This design was run with a modified .lib file in place of the original IHP SG13G2 PDK's. Gate delays, capacitances and power were changed (see the excerpt below), so these are not the results of the original IHP SG13G2. The PDK's .lef, .gds and wire RC files are unchanged.

==> src/rtl/ex_muldiv.sv <==
// Iterative RV32M multiply (radix-2 shift-add) / divide (restoring) unit for the execute stage.
// Latency: start in cycle N -> md_done in N+34; divide-by-zero / signed overflow in N+2.
// Backpressure: holds the pipeline with md_stall until the md_done cycle; md_flush aborts to IDLE.
module ex_muldiv #(
    parameter int XLEN          = 32,
    parameter bit DIV_ZERO_FAST = 1'b1
) (
    input  logic            clk,
    input  logic            rstn,
    input  logic            md_start,
    input  logic [2:0]      md_op,
    input  logic [XLEN-1:0] md_rs1,
    input  logic [XLEN-1:0] md_rs2,
    input  logic [4:0]      md_rd_idx,
    input  logic            md_flush,
    output logic            md_stall,
    output logic            md_busy,
    output logic            md_done,
    output logic [XLEN-1:0] md_result,
    output logic [4:0]      md_wr_idx
);

    localparam int              CNT_W    = $clog2(XLEN);
    localparam logic [CNT_W-1:0] CNT_LAST = CNT_W'(XLEN - 1);
    localparam logic [XLEN-1:0] INT_MIN  = {1'b1, {(XLEN-1){1'b0}}};

    typedef enum logic [1:0] {
        S_IDLE,
        S_CALC,
        S_FIXUP,
        S_DONE
    } state_t;

    state_t state, state_nxt;

    logic [2:0]        op_q;
    logic [XLEN-1:0]   opb_q;
    logic [2*XLEN-1:0] acc_q;
    logic [CNT_W-1:0]  cnt_q;
    logic              neg_q;
    logic [4:0]        rd_q;

    logic              accept;
    logic              sgn1, sgn2, s1, s2;
    logic [XLEN-1:0]   abs1, abs2;
    logic              div0, ovf, fast;
    logic [XLEN-1:0]   opb_init;
    logic [2*XLEN-1:0] acc_init;
    logic              neg_init;

    logic [XLEN:0]     mul_sum;
    logic [XLEN:0]     rem_sh;
    logic              geq;
    logic [2*XLEN-1:0] acc_step;
    logic [2*XLEN-1:0] prod_fix;
    logic [XLEN-1:0]   div_sel;
    logic [XLEN-1:0]   fix_res;

    assign accept    = md_start & (state == S_IDLE) & ~md_flush;
    assign md_busy   = (state != S_IDLE);
    assign md_done   = (state == S_DONE);
    assign md_stall  = accept | (md_busy & ~md_done);

    // Operand conditioning: magnitudes and sign bookkeeping at accept time.
    always_comb begin
        sgn1     = (md_op == 3'd1) | (md_op == 3'd2) | (md_op == 3'd4) | (md_op == 3'd6);
        sgn2     = (md_op == 3'd1) | (md_op == 3'd4) | (md_op == 3'd6);
        s1       = sgn1 & md_rs1[XLEN-1];
        s2       = sgn2 & md_rs2[XLEN-1];
        abs1     = s1 ? -md_rs1 : md_rs1;
        abs2     = s2 ? -md_rs2 : md_rs2;
        div0     = (md_rs2 == '0);
        ovf      = ~md_op[0] & (md_rs1 == INT_MIN) & (md_rs2 == {XLEN{1'b1}});
        fast     = DIV_ZERO_FAST & md_op[2] & (div0 | ovf);
        opb_init = abs1;
        acc_init = {{XLEN{1'b0}}, abs2};
        neg_init = s1 ^ s2;
        if (md_op[2]) begin
            opb_init = abs2;
            // Divide by zero keeps the quotient at all-ones regardless of operand signs.
            neg_init = md_op[1] ? s1 : ((s1 ^ s2) & ~div0);
            if (fast)
                acc_init = div0 ? {abs1, {XLEN{1'b1}}} : {{XLEN{1'b0}}, INT_MIN};
            else
                acc_init = {{XLEN{1'b0}}, abs1};
        end
    end

    // One iteration: shift-add for multiply, shift-compare-subtract for divide.
    always_comb begin
        mul_sum  = {1'b0, acc_q[2*XLEN-1:XLEN]} + (acc_q[0] ? {1'b0, opb_q} : {(XLEN+1){1'b0}});
        rem_sh   = acc_q[2*XLEN-1:XLEN-1];
        geq      = (rem_sh >= {1'b0, opb_q});
        acc_step = {mul_sum, acc_q[XLEN-1:1]};
        if (op_q[2])
            acc_step = {(geq ? (rem_sh[XLEN-1:0] - opb_q) : rem_sh[XLEN-1:0]),
                        acc_q[XLEN-2:0], geq};
    end

    always_comb begin
        prod_fix = neg_q ? -acc_q : acc_q;
        div_sel  = op_q[1] ? acc_q[2*XLEN-1:XLEN] : acc_q[XLEN-1:0];
        fix_res  = (op_q == 3'd0) ? prod_fix[XLEN-1:0] : prod_fix[2*XLEN-1:XLEN];
        if (op_q[2])
            fix_res = neg_q ? -div_sel : div_sel;
    end

    always_ff @(posedge clk or negedge rstn) begin
        if (!rstn)
            state <= S_IDLE;
        else
            state <= state_nxt;
    end

    always_comb begin
        state_nxt = state;
        case (state)
            S_IDLE:  if (accept) state_nxt = fast ? S_FIXUP : S_CALC;
            S_CALC:  if (cnt_q == CNT_LAST) state_nxt = S_FIXUP;
            S_FIXUP: state_nxt = S_DONE;
            S_DONE:  state_nxt = S_IDLE;
            default: state_nxt = S_IDLE;
        endcase
        if (md_flush)
            state_nxt = S_IDLE;
    end

    always_ff @(posedge clk or negedge rstn) begin
        if (!rstn) begin
            op_q      <= '0;
            opb_q     <= '0;
            acc_q     <= '0;
            cnt_q     <= '0;
            neg_q     <= 1'b0;
            rd_q      <= '0;
            md_result <= '0;
            md_wr_idx <= '0;
        end else begin
            case (state)
                S_IDLE: begin
                    if (accept) begin
                        op_q  <= md_op;
                        opb_q <= opb_init;
                        acc_q <= acc_init;
                        cnt_q <= '0;
                        neg_q <= neg_init;
                        rd_q  <= md_rd_idx;
                    end
                end
                S_CALC: begin
                    acc_q <= acc_step;
                    cnt_q <= cnt_q + 1'b1;
                end
                S_FIXUP: begin
                    // A flushed op must leave the previously published result intact.
                    if (!md_flush) begin
                        md_result <= fix_res;
                        md_wr_idx <= rd_q;
                    end
                end
                default: ;
            endcase
        end
    end

endmodule

==> config.mk <==
export PLATFORM = ihp-sg13g2
export DESIGN_NAME = ex_muldiv
export DESIGN_NICKNAME = d
export VERILOG_FILES = /design/src/rtl/ex_muldiv.sv
export SDC_FILE = /design/constraint.sdc
export NUM_CORES = 1
export LEC_CHECK = 0
export ABC_CLOCK_PERIOD_IN_PS = 3050
export BUFFER_PORTS_ARGS = -buffer_cell sg13g2_buf_2
export CORE_UTILIZATION = 30
export CTS_BUF_LIST = sg13g2_buf_16
export DETAILED_ROUTE_END_ITERATION = 6
export LIB_FILES = /design/modified/sg13g2_stdcell_typ_1p20V_25C.lib
export PLACE_DENSITY_LB_ADDON = 0.15
export SLEW_MARGIN = 30
export SYNTH_ARGS = -nofsm -noshare
export SYNTH_HDL_FRONTEND = slang
export SYNTH_SLANG_ARGS = --single-unit
==> constraint.sdc <==
create_clock -name clk -period 3.05 [get_ports clk]
set_clock_uncertainty 0.1 [all_clocks]
set_input_delay 0.1525 -clock clk [delete_from_list [all_inputs] [get_ports clk]]
set_output_delay 0.1525 -clock clk [all_outputs]
set_load 0.02 [all_outputs]
==> ihp-sg13g2_excerpts/config.mk <==
# Excerpt of ihp-sg13g2/config.mk
# A value set with ?= is a default, which the design's own settings replace.
export DONT_USE_CELLS += \
sg13g2_lgcp_1 \
sg13g2_sighold \
sg13g2_slgcp_1 \
sg13g2_dfrbp_2
export IO_PLACER_V ?= Metal2
export IO_PLACER_H ?= Metal3
export MIN_ROUTING_LAYER    ?= Metal2
export MAX_ROUTING_LAYER    ?= Metal5
==> ihp-sg13g2_excerpts/tech.lef <==
# Excerpt of ihp-sg13g2/lef/sg13g2_tech.lef
LAYER Metal2
  TYPE ROUTING ;
  DIRECTION VERTICAL ;
  PITCH 0.48 ;
  WIDTH 0.20 ;
END Metal2
LAYER Metal3
  TYPE ROUTING ;
  DIRECTION HORIZONTAL ;
  PITCH 0.42 ;
  WIDTH 0.20 ;
END Metal3
LAYER Metal4
  TYPE ROUTING ;
  DIRECTION VERTICAL ;
  PITCH 0.48 ;
  WIDTH 0.20 ;
END Metal4
LAYER Metal5
  TYPE ROUTING ;
  DIRECTION HORIZONTAL ;
  PITCH 0.42 ;
  WIDTH 0.20 ;
END Metal5
# Excerpt of ihp-sg13g2/lef/sg13g2_stdcell.lef
SITE CoreSite
  CLASS CORE ;
  SIZE 0.48 BY 3.78 ;
END CoreSite
==> ihp-sg13g2_excerpts/setRC.tcl <==
# Excerpt of ihp-sg13g2/setRC.tcl
# kohm/um and pF/um, for estimates until the routed wires are extracted.
set_layer_rc -layer Metal2 -resistance 2.53519E-03 -capacitance 1.69121E-04
set_layer_rc -layer Metal3 -resistance 1.54329E-03 -capacitance 1.82832E-04
set_layer_rc -layer Metal4 -resistance 6.31424E-04 -capacitance 1.66454E-04
set_layer_rc -layer Metal5 -resistance 6.84051E-04 -capacitance 8.57431E-05
set_wire_rc -signal -resistance 2.07259E-03 -capacitance 1.73072E-04
set_wire_rc -clock -resistance 2.48603E-03 -capacitance 1.44812E-04
==> ihp-sg13g2_excerpts/modified/cells.lib <==
/* Modified .lib (not the original IHP SG13G2 values) */
/* Excerpt of the modified library that the flow read. It holds, for a selection of cell families,
   the type with the most instances after synthesis of run 1. Some cells of the worst setup path
   after synthesis of run 1 are included. Some of that path's arcs have their delay table, with only
   the index points near the path's slews and loads. Of an arc's conditions, only those that set its
   delay on the path are kept. Further tables are examples, with their first few index points only.
   Everything else is left out. */
/* /design/modified/sg13g2_stdcell_typ_1p20V_25C.lib (modified) */
library (sg13g2_stdcell_typ_1p20V_25C) {
  delay_model : table_lookup;
  capacitive_load_unit (1,pf);
  leakage_power_unit : "1pW";
  time_unit : "1ns";
  voltage_unit : "1V";
  nom_voltage : 1.2;
  power_lut_template (POWER_7x7ds1) {
    variable_1 : input_transition_time;
    variable_2 : total_output_net_capacitance;
  }
  lu_table_template (TIMING_DELAY_7x7ds1) {
    variable_1 : input_net_transition;
    variable_2 : total_output_net_capacitance;
  }
  power_lut_template (passive_POWER_7x1ds1) {
    variable_1 : input_transition_time;
  }
  cell (sg13g2_a21oi_1) {
    area : 9.072;
    cell_leakage_power : 140.807;
    pin (Y) {
      direction : "output";
      function : "!((A1*A2)+B1)";
      max_capacitance : 0.3;
    }
    pin (A1) {
      direction : "input";
      capacitance : 0.00232072;
      rise_capacitance : 0.00229916;
      fall_capacitance : 0.00234228;
    }
    pin (A2) {
      direction : "input";
      capacitance : 0.00234811;
      rise_capacitance : 0.00238378;
      fall_capacitance : 0.00231243;
    }
    pin (B1) {
      direction : "input";
      capacitance : 0.00221628;
      rise_capacitance : 0.00227058;
      fall_capacitance : 0.002162;
    }
  }
  cell (sg13g2_a221oi_1) {
    area : 14.5152;
    pin (Y) {
      direction : "output";
      function : "!((A1*A2)+(B1*B2)+C1)";
      max_capacitance : 0.3;
      timing () {
        related_pin : "A2";
        timing_sense : negative_unate;
        timing_type : combinational;
        when : "(A1 * B1 * !B2 * !C1)";
        cell_rise (TIMING_DELAY_7x7ds1) {
          index_1 ("0.0186, 0.0966");
          index_2 ("0.001, 0.0234, 0.039");
          values ( \
            "0.167256, 0.448773, 0.642268", \
            "0.209932, 0.493222, 0.687008" \
          );
        }
      }
    }
    pin (A1) {
      direction : "input";
      capacitance : 0.00228424;
      rise_capacitance : 0.00226476;
      fall_capacitance : 0.00230372;
    }
    pin (A2) {
      direction : "input";
      capacitance : 0.0023119;
      rise_capacitance : 0.00234909;
      fall_capacitance : 0.00227473;
    }
    pin (B1) {
      direction : "input";
      capacitance : 0.00225189;
      rise_capacitance : 0.00224548;
      fall_capacitance : 0.00225829;
    }
    pin (B2) {
      direction : "input";
      capacitance : 0.00232585;
      rise_capacitance : 0.00237564;
      fall_capacitance : 0.00227607;
    }
    pin (C1) {
      direction : "input";
      capacitance : 0.00219904;
      rise_capacitance : 0.00225869;
      fall_capacitance : 0.00213939;
    }
  }
  cell (sg13g2_and2_1) {
    area : 9.072;
    cell_leakage_power : 129.353;
    pin (X) {
      direction : "output";
      function : "(A*B)";
      max_capacitance : 0.3;
      timing () {
        related_pin : "B";
        timing_sense : positive_unate;
        timing_type : combinational;
        cell_fall (TIMING_DELAY_7x7ds1) {
          index_1 ("0.0186, 0.0966, 0.174");
          index_2 ("0.001, 0.0234");
          values ( \
            "0.103227, 0.198181", \
            "0.163575, 0.260429", \
            "0.203048, 0.302166" \
          );
        }
      }
    }
    pin (A) {
      direction : "input";
      capacitance : 0.00289852;
      rise_capacitance : 0.00290058;
      fall_capacitance : 0.00289644;
    }
    pin (B) {
      direction : "input";
      capacitance : 0.00289118;
      rise_capacitance : 0.00295203;
      fall_capacitance : 0.00283032;
    }
  }
  cell (sg13g2_buf_1) {
    area : 7.2576;
    cell_leakage_power : 152.237;
    pin (X) {
      direction : "output";
      function : "A";
      max_capacitance : 0.3;
    }
    pin (A) {
      direction : "input";
      capacitance : 0.00230866;
      rise_capacitance : 0.00233858;
      fall_capacitance : 0.00227873;
    }
  }
  cell (sg13g2_buf_2) {
    area : 9.072;
    pin (X) {
      direction : "output";
      function : "A";
      max_capacitance : 0.6;
      timing () {
        related_pin : "A";
        timing_sense : positive_unate;
        timing_type : combinational;
        cell_rise (TIMING_DELAY_7x7ds1) {
          index_1 ("0.0966, 0.174");
          index_2 ("0.001, 0.0468");
          values ( \
            "0.0897681, 0.158134", \
            "0.113024, 0.182812" \
          );
        }
      }
    }
    pin (A) {
      direction : "input";
      capacitance : 0.00267165;
      rise_capacitance : 0.00271626;
      fall_capacitance : 0.00262703;
    }
  }
  cell (sg13g2_dfrbpq_1) {
    area : 48.9888;
    cell_leakage_power : 490.095;
    pin (Q) {
      direction : "output";
      function : "IQ";
      max_capacitance : 0.3;
      timing () {
        related_pin : "CLK";
        timing_sense : non_unate;
        timing_type : rising_edge;
        cell_rise (TIMING_DELAY_7x7ds1) {
          index_1 ("0.0186, 0.0966");
          index_2 ("0.001, 0.0234, 0.039");
          values ( \
            "0.17038, 0.241496, 0.28871", \
            "0.211332, 0.283075, 0.330416" \
          );
        }
      }
    }
    pin (CLK) {
      direction : "input";
      capacitance : 0.00218805;
      rise_capacitance : 0.00234579;
      fall_capacitance : 0.00200402;
      internal_power () {
        rise_power (passive_POWER_7x1ds1) {
          index_1 ("0.0186, 0.0966");
          values ( \
            "0.0170121, 0.0164172" \
          );
        }
      }
    }
    pin (D) {
      direction : "input";
      capacitance : 0.0011215;
      rise_capacitance : 0.00111353;
      fall_capacitance : 0.00112948;
    }
    pin (RESET_B) {
      direction : "input";
      capacitance : 0.00401846;
      rise_capacitance : 0.00402631;
      fall_capacitance : 0.00401192;
    }
    ff (IQ,IQN) {
      clear : "RESET_B'";
      clocked_on : "CLK";
      next_state : "D";
    }
  }
  cell (sg13g2_inv_1) {
    area : 5.4432;
    cell_leakage_power : 60.4831;
    pin (Y) {
      direction : "output";
      function : "!(A)";
      max_capacitance : 0.3;
      timing () {
        related_pin : "A";
        timing_sense : negative_unate;
        timing_type : combinational;
        cell_rise (TIMING_DELAY_7x7ds1) {
          index_1 ("0.0186, 0.0966");
          index_2 ("0.001, 0.0234");
          values ( \
            "0.0248833, 0.102725", \
            "0.0481984, 0.154129" \
          );
        }
      }
    }
    pin (A) {
      direction : "input";
      capacitance : 0.00220794;
      rise_capacitance : 0.00224778;
      fall_capacitance : 0.0021681;
    }
  }
  cell (sg13g2_mux2_1) {
    area : 18.144;
    cell_leakage_power : 177.364;
    pin (X) {
      direction : "output";
      function : "(!S*A0)+(S*A1)";
      max_capacitance : 0.3;
      timing () {
        related_pin : "A0";
        timing_sense : positive_unate;
        timing_type : combinational;
        cell_rise (TIMING_DELAY_7x7ds1) {
          index_1 ("0.0186, 0.0966, 0.174");
          index_2 ("0.001, 0.0234");
          values ( \
            "0.132196, 0.250364", \
            "0.191621, 0.310345", \
            "0.232058, 0.352277" \
          );
        }
      }
    }
    pin (A0) {
      direction : "input";
      capacitance : 0.00216883;
      rise_capacitance : 0.00220195;
      fall_capacitance : 0.0021357;
    }
    pin (A1) {
      direction : "input";
      capacitance : 0.00225;
      rise_capacitance : 0.00228298;
      fall_capacitance : 0.00221701;
    }
    pin (S) {
      direction : "input";
      capacitance : 0.00393924;
      rise_capacitance : 0.00397534;
      fall_capacitance : 0.00390314;
    }
  }
  cell (sg13g2_nand2_1) {
    area : 7.2576;
    cell_leakage_power : 78.8082;
    pin (Y) {
      direction : "output";
      function : "!(A*B)";
      max_capacitance : 0.3;
      timing () {
        related_pin : "A";
        timing_sense : negative_unate;
        timing_type : combinational;
        cell_rise (TIMING_DELAY_7x7ds1) {
          index_1 ("0.0186, 0.0966");
          index_2 ("0.001, 0.0234");
          values ( \
            "0.0215821, 0.0825173", \
            "0.0415203, 0.123037" \
          );
        }
      }
    }
    pin (A) {
      direction : "input";
      capacitance : 0.00265506;
      rise_capacitance : 0.00269343;
      fall_capacitance : 0.00261668;
    }
    pin (B) {
      direction : "input";
      capacitance : 0.00273987;
      rise_capacitance : 0.00284835;
      fall_capacitance : 0.00263138;
    }
  }
  cell (sg13g2_nor2_1) {
    area : 7.2576;
    cell_leakage_power : 107.801;
    pin (Y) {
      direction : "output";
      function : "!(A+B)";
      max_capacitance : 0.3;
    }
    pin (A) {
      direction : "input";
      capacitance : 0.00349678;
      rise_capacitance : 0.00346401;
      fall_capacitance : 0.00352956;
    }
    pin (B) {
      direction : "input";
      capacitance : 0.00335692;
      rise_capacitance : 0.00344169;
      fall_capacitance : 0.00327214;
    }
  }
  cell (sg13g2_nor2b_2) {
    area : 12.7008;
    pin (Y) {
      direction : "output";
      function : "!(A+!B_N)";
      max_capacitance : 0.6;
      timing () {
        related_pin : "B_N";
        timing_sense : positive_unate;
        timing_type : combinational;
        cell_rise (TIMING_DELAY_7x7ds1) {
          index_1 ("0.0186, 0.0966");
          index_2 ("0.001, 0.0468, 0.078");
          values ( \
            "0.0903409, 0.246079, 0.349347", \
            "0.134072, 0.289946, 0.393541" \
          );
        }
      }
    }
    pin (A) {
      direction : "input";
      capacitance : 0.0065224;
      rise_capacitance : 0.00670218;
      fall_capacitance : 0.00634263;
    }
    pin (B_N) {
      direction : "input";
      capacitance : 0.00308254;
      rise_capacitance : 0.00313377;
      fall_capacitance : 0.00303131;
    }
  }
  cell (sg13g2_o21ai_1) {
    area : 9.072;
    cell_leakage_power : 111.443;
    pin (Y) {
      direction : "output";
      function : "!((A1+A2)*B1)";
      max_capacitance : 0.3;
      timing () {
        related_pin : "A1";
        timing_sense : negative_unate;
        timing_type : combinational;
        cell_fall (TIMING_DELAY_7x7ds1) {
          index_1 ("0.0186, 0.0966, 0.174");
          index_2 ("0.001, 0.0234");
          values ( \
            "0.0468061, 0.142798", \
            "0.0739443, 0.178321", \
            "0.0907849, 0.208361" \
          );
        }
      }
      internal_power () {
        related_pin : "B1";
        rise_power (POWER_7x7ds1) {
          index_1 ("0.0186, 0.0966, 0.174");
          index_2 ("0.001, 0.0234");
          values ( \
            "0.00274456, 0.00357685", \
            "0.00249601, 0.00319434", \
            "0.00273631, 0.00295991" \
          );
        }
      }
    }
    pin (A1) {
      direction : "input";
      capacitance : 0.00333783;
      rise_capacitance : 0.00342954;
      fall_capacitance : 0.00324613;
    }
    pin (A2) {
      direction : "input";
      capacitance : 0.00330719;
      rise_capacitance : 0.00349226;
      fall_capacitance : 0.00312212;
    }
    pin (B1) {
      direction : "input";
      capacitance : 0.00317753;
      rise_capacitance : 0.00326662;
      fall_capacitance : 0.00308844;
    }
  }
  cell (sg13g2_or2_1) {
    area : 9.072;
    cell_leakage_power : 116.044;
    pin (X) {
      direction : "output";
      function : "(A+B)";
      max_capacitance : 0.3;
      timing () {
        related_pin : "B";
        timing_sense : positive_unate;
        timing_type : combinational;
        cell_rise (TIMING_DELAY_7x7ds1) {
          index_1 ("0.0186, 0.0966, 0.174");
          index_2 ("0.001, 0.0234");
          values ( \
            "0.0574098, 0.129598", \
            "0.0950011, 0.167956", \
            "0.118572, 0.192454" \
          );
        }
      }
    }
    pin (A) {
      direction : "input";
      capacitance : 0.00199969;
      rise_capacitance : 0.00199203;
      fall_capacitance : 0.00200733;
    }
    pin (B) {
      direction : "input";
      capacitance : 0.00186067;
      rise_capacitance : 0.00190266;
      fall_capacitance : 0.00181867;
    }
  }
  cell (sg13g2_xnor2_1) {
    area : 14.5152;
    cell_leakage_power : 257.092;
    pin (Y) {
      direction : "output";
      function : "!(A^B)";
      max_capacitance : 0.3;
      internal_power () {
        related_pin : "B";
        rise_power (POWER_7x7ds1) {
          index_1 ("0.0186, 0.0966, 0.174");
          index_2 ("0.001, 0.0234, 0.039");
          values ( \
            "0.0114547, 0.0114071, 0.0111472", \
            "0.0109692, 0.0111962, 0.011141", \
            "0.0109772, 0.0112162, 0.0111371" \
          );
        }
      }
    }
    pin (A) {
      direction : "input";
      capacitance : 0.00562179;
      rise_capacitance : 0.00565498;
      fall_capacitance : 0.0055886;
    }
    pin (B) {
      direction : "input";
      capacitance : 0.00508831;
      rise_capacitance : 0.00510961;
      fall_capacitance : 0.00506701;
    }
  }
  cell (sg13g2_xor2_1) {
    area : 14.5152;
    pin (X) {
      direction : "output";
      function : "(A^B)";
      max_capacitance : 0.3;
      timing () {
        related_pin : "B";
        timing_sense : positive_unate;
        timing_type : combinational;
        when : "!A";
        cell_rise (TIMING_DELAY_7x7ds1) {
          index_1 ("0.0966, 0.174");
          index_2 ("0.001, 0.0234");
          values ( \
            "0.184746, 0.412095", \
            "0.221794, 0.449275" \
          );
        }
      }
    }
    pin (A) {
      direction : "input";
      capacitance : 0.00574527;
      rise_capacitance : 0.00581365;
      fall_capacitance : 0.00567688;
    }
    pin (B) {
      direction : "input";
      capacitance : 0.00513561;
      rise_capacitance : 0.00521677;
      fall_capacitance : 0.00505445;
    }
  }
}
(results with the modified .lib)
# Word-level counts from Yosys, hierarchy flattened
# Cells that the tools add are included.
totals:
  register_bits: 149
  latch_bits: 0
  mem_bits_rw: 0
  rom_bits: 0
  inputBits: 76
  output_inout_bits: 40
  wordCells: 85
  n_memories: 0
classes:
  add_sub_neg: 7
  multipliers: 0
  n_div: 0
  magnitude_cmp: 1
  eq_ne: 13
  shifts: 0
  mux: 25
  bitwise_logic: 21
  n_reduce_logical: 9
op_table:
  columns: ["operator", "n"]
  rows:
  - ["64-bit two-way mux", 6]
  - ["32-bit two-way mux", 9]
  - ["64-bit one-hot mux with 2 select lines", 1]
  - ["32-bit negator", 3]
  - ["32-bit == test, second input constant", 2]
  - ["64-bit negator", 1]
  - ["32-bit by 32-bit adder with 33-bit output", 1]
  - ["33-bit by 32-bit greater-or-equal comparator with 1-bit output", 1]
  - ["32-bit zero test", 1]
  - ["32-bit subtractor", 1]
  - ["5-bit one-hot mux with 2 select lines", 1]
  - ["1-bit AND", 9]
  - ["2-bit two-way mux", 4]
  - ["2-bit one-hot mux with 4 select lines", 1]
  - ["2-bit AND reduction", 4]
  - ["1-bit bitwise OR", 7]
  - ["3-bit == test, second input constant", 2]
  - ["3-bit != test, second input constant", 2]
  - ["5-bit by 1-bit adder with 5-bit output, second input constant", 1]
  - ["5-bit == test, second input constant", 1]
  - ["5-bit two-way mux", 1]
  - ["2-bit == test, second input constant", 2]
  - ["1-bit inverter", 4]
  - ["2-bit nonzero test", 2]
  - ["other kinds (8)", 9]

# Longest topological paths before layout
# Gate-level depths: netlist of run 1.
depth:
  ltp_word: 11
  ltp_mapped: 20
  mapped_depth_nobuf: 13

# Worst setup path before layout of run 1
# Ideal clock, no wire load.
synth_path:
  kind: "register to register"
  start: "register opb_q[0]"
  end: "register acc_q[61]"
  setup_time_ns: 0.132
  arrival_ns: 2.600
  required_ns: 2.818
  path_slack_ns: 0.218
  stages_incl_launch_ff: 19
  n_path_buf: 5
  period_less_slack_ns: 2.832
  cell_sequence: "dfrbpq_1 > nor2b_2 > a221oi_1 > a221oi_1 > buf_2 > o21ai_1 > buf_4 > a221oi_1 > nor4_2 > a221oi_1 > buf_2 > or2_1 > buf_1 > o21ai_1 > buf_2 > a21oi_2 > xor2_1 > a21oi_2 > and2_1"
synth_between:
  elab_chain_len: 4
  elab_cells_between_ends: 7
  cone_classes: "2 x add/sub; 1 x order compare; 4 x mux"
synth_rtl:
  columns: ["element", "line", "source"]
  rows:
  - ["from (decl)", "37", "logic [XLEN-1:0] opb_q;"]
  - ["from (signal assigned)", "143", "opb_q <= opb_init;"]
  - ["32-bit two-way mux, or another cell as far along", "91", "mul_sum = {1'b0, acc_q[2*XLEN-1:XLEN]} + (acc_q[0] ? {1'b0, opb_q} : {(XLEN+1){1'b0}});"]
  - ["32-bit by 32-bit adder with 33-bit output / 32-bit two-way mux (equally long branches)", "91, 96", null]
  - ["64-bit two-way mux (*)", "95", "if (op_q[2])"]
  - ["64-bit one-hot mux with 2 select lines (*)", "139", "case (state)"]
  - ["to (signal assigned)", "144", "acc_q <= acc_init;"]
  - ["to (signal assigned)", "151", "acc_q <= acc_step;"]
  - ["to (decl)", "38", "logic [2*XLEN-1:0] acc_q;"]
# Mark *: on every way between the ends. The rest lies on a longest branch, timed or not.
# A chain may end at the register's enable or synchronous reset.

# Worst setup path in the final report of run 1
layout_path:
  start: "register opb_q[9]"
  end: "register acc_q[61]"
# The elaborated chain is that of the path after synthesis.

# Use of the excerpt's cells after synthesis of run 1
synth_cells_by_type:
  columns: ["cell", "n", "total_area_um2"]
  rows:
  - ["o21ai_1", 307, 2785.1]
  - ["nand2_1", 279, 2024.9]
  - ["nor2_1", 273, 1981.3]
  - ["a21oi_1", 272, 2467.6]
  - ["buf_1", 230, 1669.2]
  - ["xnor2_1", 200, 2903.0]
  - ["dfrbpq_1", 149, 7299.3]
  - ["inv_1", 86, 468.1]
  - ["mux2_1", 71, 1288.2]
  - ["xor2_1", 61, 885.4]
  - ["buf_2", 46, 417.3]
  - ["a221oi_1", 43, 624.2]
  - ["and2_1", 38, 344.7]
  - ["or2_1", 25, 226.8]
  - ["nor2b_2", 2, 25.4]
  - ["other types (27)", 486, 5626.5]
  - ["all cells", 2568, 31037.1]

# Cell delays on the worst setup path before layout of run 1
# Ideal clock, no wire load.
synth_path_start:
  kind: "register to register"
  launch_clock_arrival_ns: 0.0000
synth_path_arcs:
  columns: ["cell", "arc", "edges", "input_transition_ns", "fanout", "load_pF", "cell_delay_ns"]
  rows:
  - ["dfrbpq_1", "CLK->Q", "rise->rise", 0.0000, 4, 0.0109, 0.1920]
  - ["nor2b_2", "B_N->Y", "rise->rise", 0.0602, 4, 0.0138, 0.1573]
  - ["a221oi_1", "B2->Y", "rise->fall", 0.0868, 1, 0.0023, 0.1156]
  - ["a221oi_1", "B2->Y", "fall->rise", 0.0941, 1, 0.0027, 0.2126]
  - ["buf_2", "A->X", "rise->rise", 0.1508, 3, 0.0106, 0.1206]
  - ["o21ai_1", "A1->Y", "rise->fall", 0.0375, 1, 0.0036, 0.0648]
  - ["buf_4", "A->X", "fall->fall", 0.0444, 6, 0.0165, 0.0822]
  - ["a221oi_1", "B2->Y", "fall->rise", 0.0273, 2, 0.0100, 0.2693]
  - ["nor4_2", "C->Y", "rise->fall", 0.2722, 5, 0.0114, 0.1283]
  - ["a221oi_1", "A2->Y", "fall->rise", 0.0881, 1, 0.0027, 0.2270]
  - ["buf_2", "A->X", "rise->rise", 0.1478, 4, 0.0112, 0.1206]
  - ["or2_1", "B->X", "rise->rise", 0.0384, 1, 0.0023, 0.0713]
  - ["buf_1", "A->X", "rise->rise", 0.0276, 2, 0.0085, 0.0726]
  - ["o21ai_1", "A1->Y", "rise->fall", 0.0432, 1, 0.0026, 0.0625]
  - ["buf_2", "A->X", "fall->fall", 0.0388, 5, 0.0156, 0.0865]
  - ["a21oi_2", "A2->Y", "fall->rise", 0.0359, 3, 0.0138, 0.1340]
  - ["xor2_1", "B->X", "rise->rise", 0.1332, 1, 0.0044, 0.2371]
  - ["a21oi_2", "A1->Y", "rise->fall", 0.1161, 1, 0.0028, 0.1025]
  - ["and2_1", "B->X", "fall->fall", 0.0693, 1, 0.0011, 0.1430]
synth_capture:
  arrival_ns: 2.6000
  required_ns: 2.8179
  path_slack_ns: 0.2180

(results with the modified .lib)
==> reports/results.ini, run 1 <==
[status]
status = finished with violations
violations = fanout limit, setup timing

[power]
power_uw = 20530
ir_worst_vdd_mv = 16.93
p_leak_uw = 3.988
cellPowerDensity_nw_per_um2 = 558.4

[clock_network]
clockBufferDepth = 3
path_clk_slew_ns = 0.02
cts_buffers = 49
cts_tree = done
h-tree-depth = 5
clk_latency_ns = 0.31
cts-root-buf = buf_16
clock-sinks = 149

[yosys]
synth_largest_area_cell = dfrbpq_1
syn_nets = 2644
yosys_most_used_dff = dfrbpq_1
synth_comb_area_leader = simple AND/OR/NAND/NOR gates
synth_most_common_cell = o21ai_1
yosysSeqAreaShare = 0.2352
synth.area.top_cells = dfrbpq_1 24%, xnor2_1 9.4%, o21ai_1 9.0%
synth_cell_types = 42
yosys.area_share.simple = 0.2661
syn_avg_cell_area_sq_um = 12.09
muxShareOfSynthArea = 0.04215
synth_xor_area_frac = 0.1221
synth_seq_cells = 149
syn_inst = 2568
synth_top_area_frac = 0.2352
yosys_warnings = 1
synth_common_cells = 307 x o21ai_1, 279 x nand2_1, 273 x nor2_1
synth_area_sq_um = 31040
synth_compound_area_frac = 0.2233

[routing]
dr_wl_metal4_um = 3942
drt_wl_total_um = 100400
metal3_length_um = 48240
ant_nets = 0
drc = 0
drt_iter0_markers = 1197
vias = 19610
vias_per_cell = 6.439
routedWlPerCell_um = 32.97
wl_metal2_um = 48190
drtPass1Iterations = 5

[worst_setup_path]
setup.worst_path.end = acc_q[61]
crit_arrival_ns = 3.30
critPathMaxFanout = 6
worstSetupPathType = flop to flop
path_buf_inv = 5
crit_family = compound AO/OA/AOI/OAI gates
reg2reg_depth = 18
slowest_delay_ns = 0.32
cp-startpoint = opb_q[9]
reg2reg_slack_ns = -0.20
worstSetupStartpointType = flop
endpoint_kind = flop
crit_required_ns = 3.10
r2r_end = acc_q[61]
reg2reg_from = opb_q[9]
cp_cell_sequence = buf_2 -> nand2b_2 -> and4_2 -> a21oi_1 -> a221oi_1 -> a22oi_1 -> nand3_1 -> buf_1 -> a221oi_1 -> buf_2 -> buf_8 -> or2_1 -> o21ai_1 -> a21oi_2 -> buf_1 -> xnor2_1 -> a22oi_1 -> and2_1
cp.depth = 18
cp_slowest_cell = and4_2

[finish]
stdcell_count = 3046
drive_gt1_frac = 0.1169
layout.nets = 3113
area_delta_synth_final_pct = 18.45
final_core_util = 0.3606
diodes = 0

[hold_path]
hold_class = input port to async pin

[placement]
place_hpwl_um = 83910
dpl.cell_count = 2924
place_congestion = 0.5571
port_buffers = 115
place_ws_ns = -0.2924

[timing]
clock.fmax_mhz = 307.6
hold_viol = 0
slew_headroom = 0.7852
finalSetupViolCount = 32
worst_pin_slew_ns = 0.5387
slew_viol_final = 0
layout_setup_ws_ns = -0.2014
post-route-min-period_ns = 3.251
drv_fanout = 1
fin_crit_sh = 1.066
rsz0062_at_grt = yes

[grt]
grt_pass1_wl_um = 146500
grt_pass1_vias = 19480
grt.overflow.total = 0
grt_usage = 0.1019
antenna_found_initial = 0
grt_max_degree = 17
metal3_usage = 0.1772
use_metal4 = 0.003421
grt_use_metal2 = 0.2314
grt.busiest_layer = Metal2

[floorplanning]
core-area_sq_um = 102000
start_util = 0.3044
rows = 84
die_w_um = 356.7
die-area_sq_um = 127200
ioPinCount = 116
die_height_um = 356.7
nWellTaps = 0

[flow_run]
cap_viol_max_count = 0

-- logic make-up after synthesis --
kind of cell	after synthesis
AND/OR/NAND/NOR	966
AO/OA/AOI/OAI	710
buffers and inverters	410
XOR/XNOR	261
flip-flops	149
multiplexers	72
-- worst min-delay path by stage --
stage	to	cells after the start	from
finish	acc_q[21]	1	rstn
global route	state[0]	5	md_start
CTS	state[0]	5	md_start
detailed placement	md_result[15]	2	md_result[15]
global placement	md_result[26]	2	md_result[26]
floorplan	acc_q[0]	0	rstn
-- repair_timing --
item / in CTS / in global routing
setup endpoints to repair: 40 / 51
setup buffers: 38 / 25
hold endpoints to repair: 7 / 0
hold buffers: 6 / 0
pin swaps: 51 / 52
gates resized for setup: 44 / 46
-- worst reg2reg max path, delay by kind of cell (launching register included) --
kind / cells / stage delay (ns)
compound gates: 7 / 1.24
xor+xnor: 1 / 0.15
simple gates: 5 / 0.82
flops: 1 / 0.25
buf+inv: 5 / 0.54
-- where the power goes --
part / total (uW) / switching [uW] / internal (uW)
clock network: 5090 / 864 / 4220
logic: 9530 / 4480 / 5050
registers: 5910 / 429 / 5480
total: 20500 / 5770 / 14800
-- stage by stage --
| stage | area, sq um | TNS [ns] | hold slack, ns |
|---|---|---|---|
| floorplan | 31040 | 0 | 0.1582 |
| global placement | 33480 | -3.969 | 0.1899 |
| detailed placement | 33480 | -4.936 | 0.1919 |
| CTS | 36360 | -1.290 | 0.05839 |
| global route | 36770 | -13.62 | 0.01482 |
| finish | 36770 | -4.022 | 0.1104 |
-- state kept, by name, indices dropped and copies added (netlist names) --
signal and flops:
rd_q 5, state 2, md_wr_idx 5, md_result 32, cnt_q 5, op_q 3, acc_q 64, neg_q 1
opb_q 32
-- routing by layer --
metal / share of wire / vias to the layer above
Metal1: - / 9726
Metal3: 0.48 / 578
Metal4: 0.039 / 10
Metal5: 0.00064 / -
Metal2: 0.48 / 9300
-- area by class of cell --
type,instances,area [sq um]
Clock buffer,49,2223
Clock inverter,11,59.88
Fill cell,6901,65200
Inverter,91,515.3
Multi-Input combinational cell,2009,20530
Sequential cell,149,7316
Timing Repair Buffer,737,6127
-- layout by cell type, fill, tap and decap left out, types with 7 or more instances in the layout --
master | Yosys | routed
buf_16 | 2 | 51
nand2_1 | 279 | 278
a21oi_1 | 272 | 249
and2_1 | 38 | 35
a21oi_2 | 14 | 37
nor2b_1 | 40 | 39
nor4_1 | 23 | 19
nor3_1 | 74 | 69
nand3b_1 | 11 | 11
nand2b_1 | 45 | 45
mux2_1 | 71 | 70
o21ai_1 | 307 | 307
buf_1 | 230 | 520
dfrbpq_2 | 0 | 9
nor2_2 | 2 | 7
nor3_2 | 3 | 8
or2_1 | 25 | 25
buf_2 | 46 | 188
nor2_1 | 273 | 268
inv_1 | 86 | 97
or4_1 | 12 | 12
and3_1 | 13 | 13
a221oi_1 | 43 | 43
nand4_1 | 26 | 26
nor4_2 | 9 | 13
buf_8 | 18 | 17
nand3_1 | 63 | 63
a21o_1 | 26 | 26
xnor2_1 | 200 | 200
a22oi_1 | 48 | 48
xor2_1 | 61 | 61
or3_1 | 15 | 15
dfrbpq_1 | 149 | 140
No activity file was read; power rests on OpenSTA's default activity.
==> run 2, diff against run 1 <==
--- a/config.mk
+++ b/config.mk
@@ -5,7 +5,6 @@
 export SDC_FILE = /design/constraint.sdc
 export NUM_CORES = 1
 export LEC_CHECK = 0
-export ABC_CLOCK_PERIOD_IN_PS = 3050
 export BUFFER_PORTS_ARGS = -buffer_cell sg13g2_buf_2
 export CORE_UTILIZATION = 30
 export CTS_BUF_LIST = sg13g2_buf_16
==> constraint.sdc (replaced) <==
create_clock -name clk -period 2.8 [get_ports clk]
set_clock_uncertainty 0.1 [all_clocks]
set_input_delay 0.14 -clock clk [delete_from_list [all_inputs] [get_ports clk]]
set_output_delay 0.14 -clock clk [all_outputs]
set_load 0.02 [all_outputs]
(results with the modified .lib)
==> run 2 against run 1 <==
  * The run still ends with fanout limit, setup timing unresolved
  * Cell count is 7.3% higher
  * Global-route usage is 0.38 points higher
  * Final area is 6.2% higher
  * Count of clock-buffer cells in the layout stayed put
  * Critical endpoint is now acc_q[58]
==> reports/results.ini, run 2 (synthesis results as in run 1) <==
[hold_path]
hold_class = input port to flop
min-delay-start = md_start
holdPathEnd = state[0]
hold_path_depth = 5

[clock_network]
cts-root-buf = buf_16
path_clk_slew_ns = 0.02  ; about the same
clk_latency_ns = 0.31  ; about the same
h-tree-depth = 5  ; unchanged
cts_tree = done
clock-sinks = 149  ; unchanged
cts_buffers = 49  ; unchanged
clockBufferDepth = 3  ; unchanged

[power]
switchingPower_uw = 6505  ; +13%
p_leak_uw = 3.906  ; -2.1%
p_seq_frac = 0.273  ; -0.015
pwr-share-comb = 0.489  ; +0.025
clkPwrFrac = 0.237  ; -0.011
cellPowerDensity_nw_per_um2 = 596.8  ; +6.9%
ir_worst_vdd_mv = 15.96  ; -5.8%
p_int_uw = 16790  ; +14%
swShare = 0.2792  ; -0.001872

[worst_setup_path]
reg2reg_depth = 22  ; +4
crit_required_ns = 2.83  ; -0.27 ns
crit_arrival_ns = 3.30  ; about the same
reg2reg_from = opb_q[9]
endpoint_kind = flop
reg2reg_slack_ns = -0.46  ; -0.26 ns
worstSetupPathType = flop to flop
r2r_end = acc_q[58]
critPathMaxFanout = 7  ; +1
worstSetupStartpointType = flop

[floorplanning]
rows = 84  ; unchanged
ioPinCount = 116  ; unchanged
nWellTaps = 0  ; unchanged
die_w_um = 356.7  ; unchanged
die_height_um = 356.7  ; unchanged
core-area_sq_um = 102000  ; unchanged
start_util = 0.3044  ; unchanged
die-area_sq_um = 127200  ; unchanged

[finish]
top_register = acc_q
final_cell_mix = 662 x buf_1, 307 x o21ai_1, 273 x nand2_1
design_area_sq_um = 39040  ; +6.2%
layout_commonest_cell = buf_1
drive_gt1_frac = 0.1478  ; +0.03092
num-fill-cells = 6811  ; -1.3%
largest_reg_flops = 64  ; unchanged
diodes = 0  ; unchanged
top_regs = acc_q (64), md_result (32), opb_q (32)
area_delta_synth_final_pct = 25.78
layout.nets = 3335  ; +7.1%

[timing]
drv_fanout = 1  ; unchanged
slew_viol_final = 0  ; unchanged
worst_pin_slew_ns = 0.5536  ; +0.01489 ns
clock.fmax_mhz = 306.3  ; -0.40%
post-route-min-period_ns = 3.265  ; +0.01315 ns
hold_viol = 0  ; unchanged
finalSetupViolCount = 46  ; +44%
layout_setup_ws_ns = -0.4646  ; -0.2631 ns
slew_headroom = 0.7792  ; -0.005937
rsz0062_at_grt = yes
fin_crit_sh = 1.166  ; +0.09988

[routing]
drtPass1Iterations = 5  ; unchanged
drt_iter0_markers = 1376  ; +15%
ant_nets = 0  ; unchanged
wl_metal2_um = 48810  ; +1.3%
dr_wl_metal4_um = 5699  ; +45%
drc = 0  ; unchanged
vias_per_cell = 6.246  ; -3.0%
drt_wl_total_um = 104000  ; +3.6%
vias = 20410  ; +4.1%
routedWlPerCell_um = 31.83  ; -3.5%
metal3_length_um = 49430  ; +2.5%

[grt]
grt_pass1_wl_um = 151900  ; +3.7%
grt_pass1_vias = 20460  ; +5.0%
grt_max_degree = 17  ; unchanged
antenna_found_initial = 0  ; unchanged
grt_usage = 0.1057  ; +0.003775
grt.overflow.total = 0  ; unchanged

[placement]
place_hpwl_um = 87170  ; +3.9%
place_congestion = 0.5616  ; +0.81%
place_ws_ns = -0.6147  ; -0.3224 ns
port_buffers = 115  ; unchanged
dpl_cell_area_sq_um = 35110  ; +4.9%

[status]
violations = fanout limit, setup timing
status = finished with violations

[flow_run]
cap_viol_max_count = 0  ; unchanged

run 2: changes by cell type in the layout (fill, tap and decap cells not counted), sizes merged:
cell	delta
buf	+220
dlygate4sd3	+2
run 2: repair_timing:
action / 4_1_cts / 5_1_grt
setup buffers: 76 / 30
gates resized for setup: 83 / 81
hold buffers: 7 / 1
hold endpoints to repair: 8 / 1
pin swaps: 79 / 107
endpoints found under the setup margin: 57 / 62
run 2: worst max-delay path by stage:
stage / from / endpoint / depth (start not counted)
floorplan: acc_q[40] / acc_q[51] / 17
global placement: acc_q[0] / acc_q[61] / 16
detailed placement: acc_q[0] / acc_q[61] / 16
CTS: opb_q[0] / acc_q[58] / 20
global route: opb_q[0] / acc_q[58] / 22
finish: opb_q[9] / acc_q[58] / 22
run 2: power groups by stage:
| stage | combinational [uW] | clock [uW] | sequential [uW] |
|---|---|---|---|
| 2_1_floorplan | 6770 | 0 | 6250 |
| 3_3_place_gp | 10000 | 0 | 6380 |
| 3_5_place_dp | 10000 | 0 | 6390 |
| 4_1_cts | 11000 | 5570 | 6370 |
| 5_1_grt | 12300 | 5700 | 6440 |
| 6_report | 11400 | 5530 | 6370 |
run 2: per-stage QoR:
stage	utilization	hold slack [ns]	TNS, ns	cells	power [uW]
6_report	0.3829	0.1111	-13.14	3268	23300
5_1_grt	0.3829	0.003267	-25.45	3268	24400
4_1_cts	0.3778	0.03229	-9.137	3256	22940
3_5_place_dp	0.3443	0.1912	-16.93	3116	16420
3_3_place_gp	0.3443	0.1884	-15.54	3116	16380
2_1_floorplan	-	0.1457	-0.001349	2568	13020
run 2: cell type report:
| class | instances | area [sq um] | area share |
|---|---|---|---|
| Multi-Input combinational cell | 2009 | 20810 | 0.5329 |
| Timing Repair Buffer | 959 | 8127 | 0.2082 |
| Sequential cell | 149 | 7307 | 0.1871 |
| Clock buffer | 49 | 2223 | 0.05693 |
| Inverter | 91 | 520.7 | 0.01334 |
| Clock inverter | 11 | 59.88 | 0.001534 |
run 2: layer usage:
metal   global-route usage  part of all wire  vias to the layer above
Metal3              0.1825              0.48                      669
Metal4            0.005878             0.055                        9
Metal2              0.2393              0.47                     9553
Metal5                   0           0.00069                        -
Metal1                   -                 -                    10180
run 2: critical path, cell delays in order (launching register included):
cell	delay [ns]
dfrbpq_1	0.25
buf_1	0.12
nand2b_2	0.04
and4_2	0.32
buf_1	0.10
a21oi_1	0.13
a221oi_1	0.24
buf_2	0.14
a22oi_1	0.09
nand3_1	0.08
buf_1	0.08
a221oi_1	0.11
buf_2	0.11
buf_2	0.07
o21ai_1	0.16
buf_1	0.12
buf_1	0.06
buf_1	0.06
nand3_1	0.07
a22oi_1	0.16
xnor2_1	0.21
a21oi_1	0.14
a22oi_1	0.14
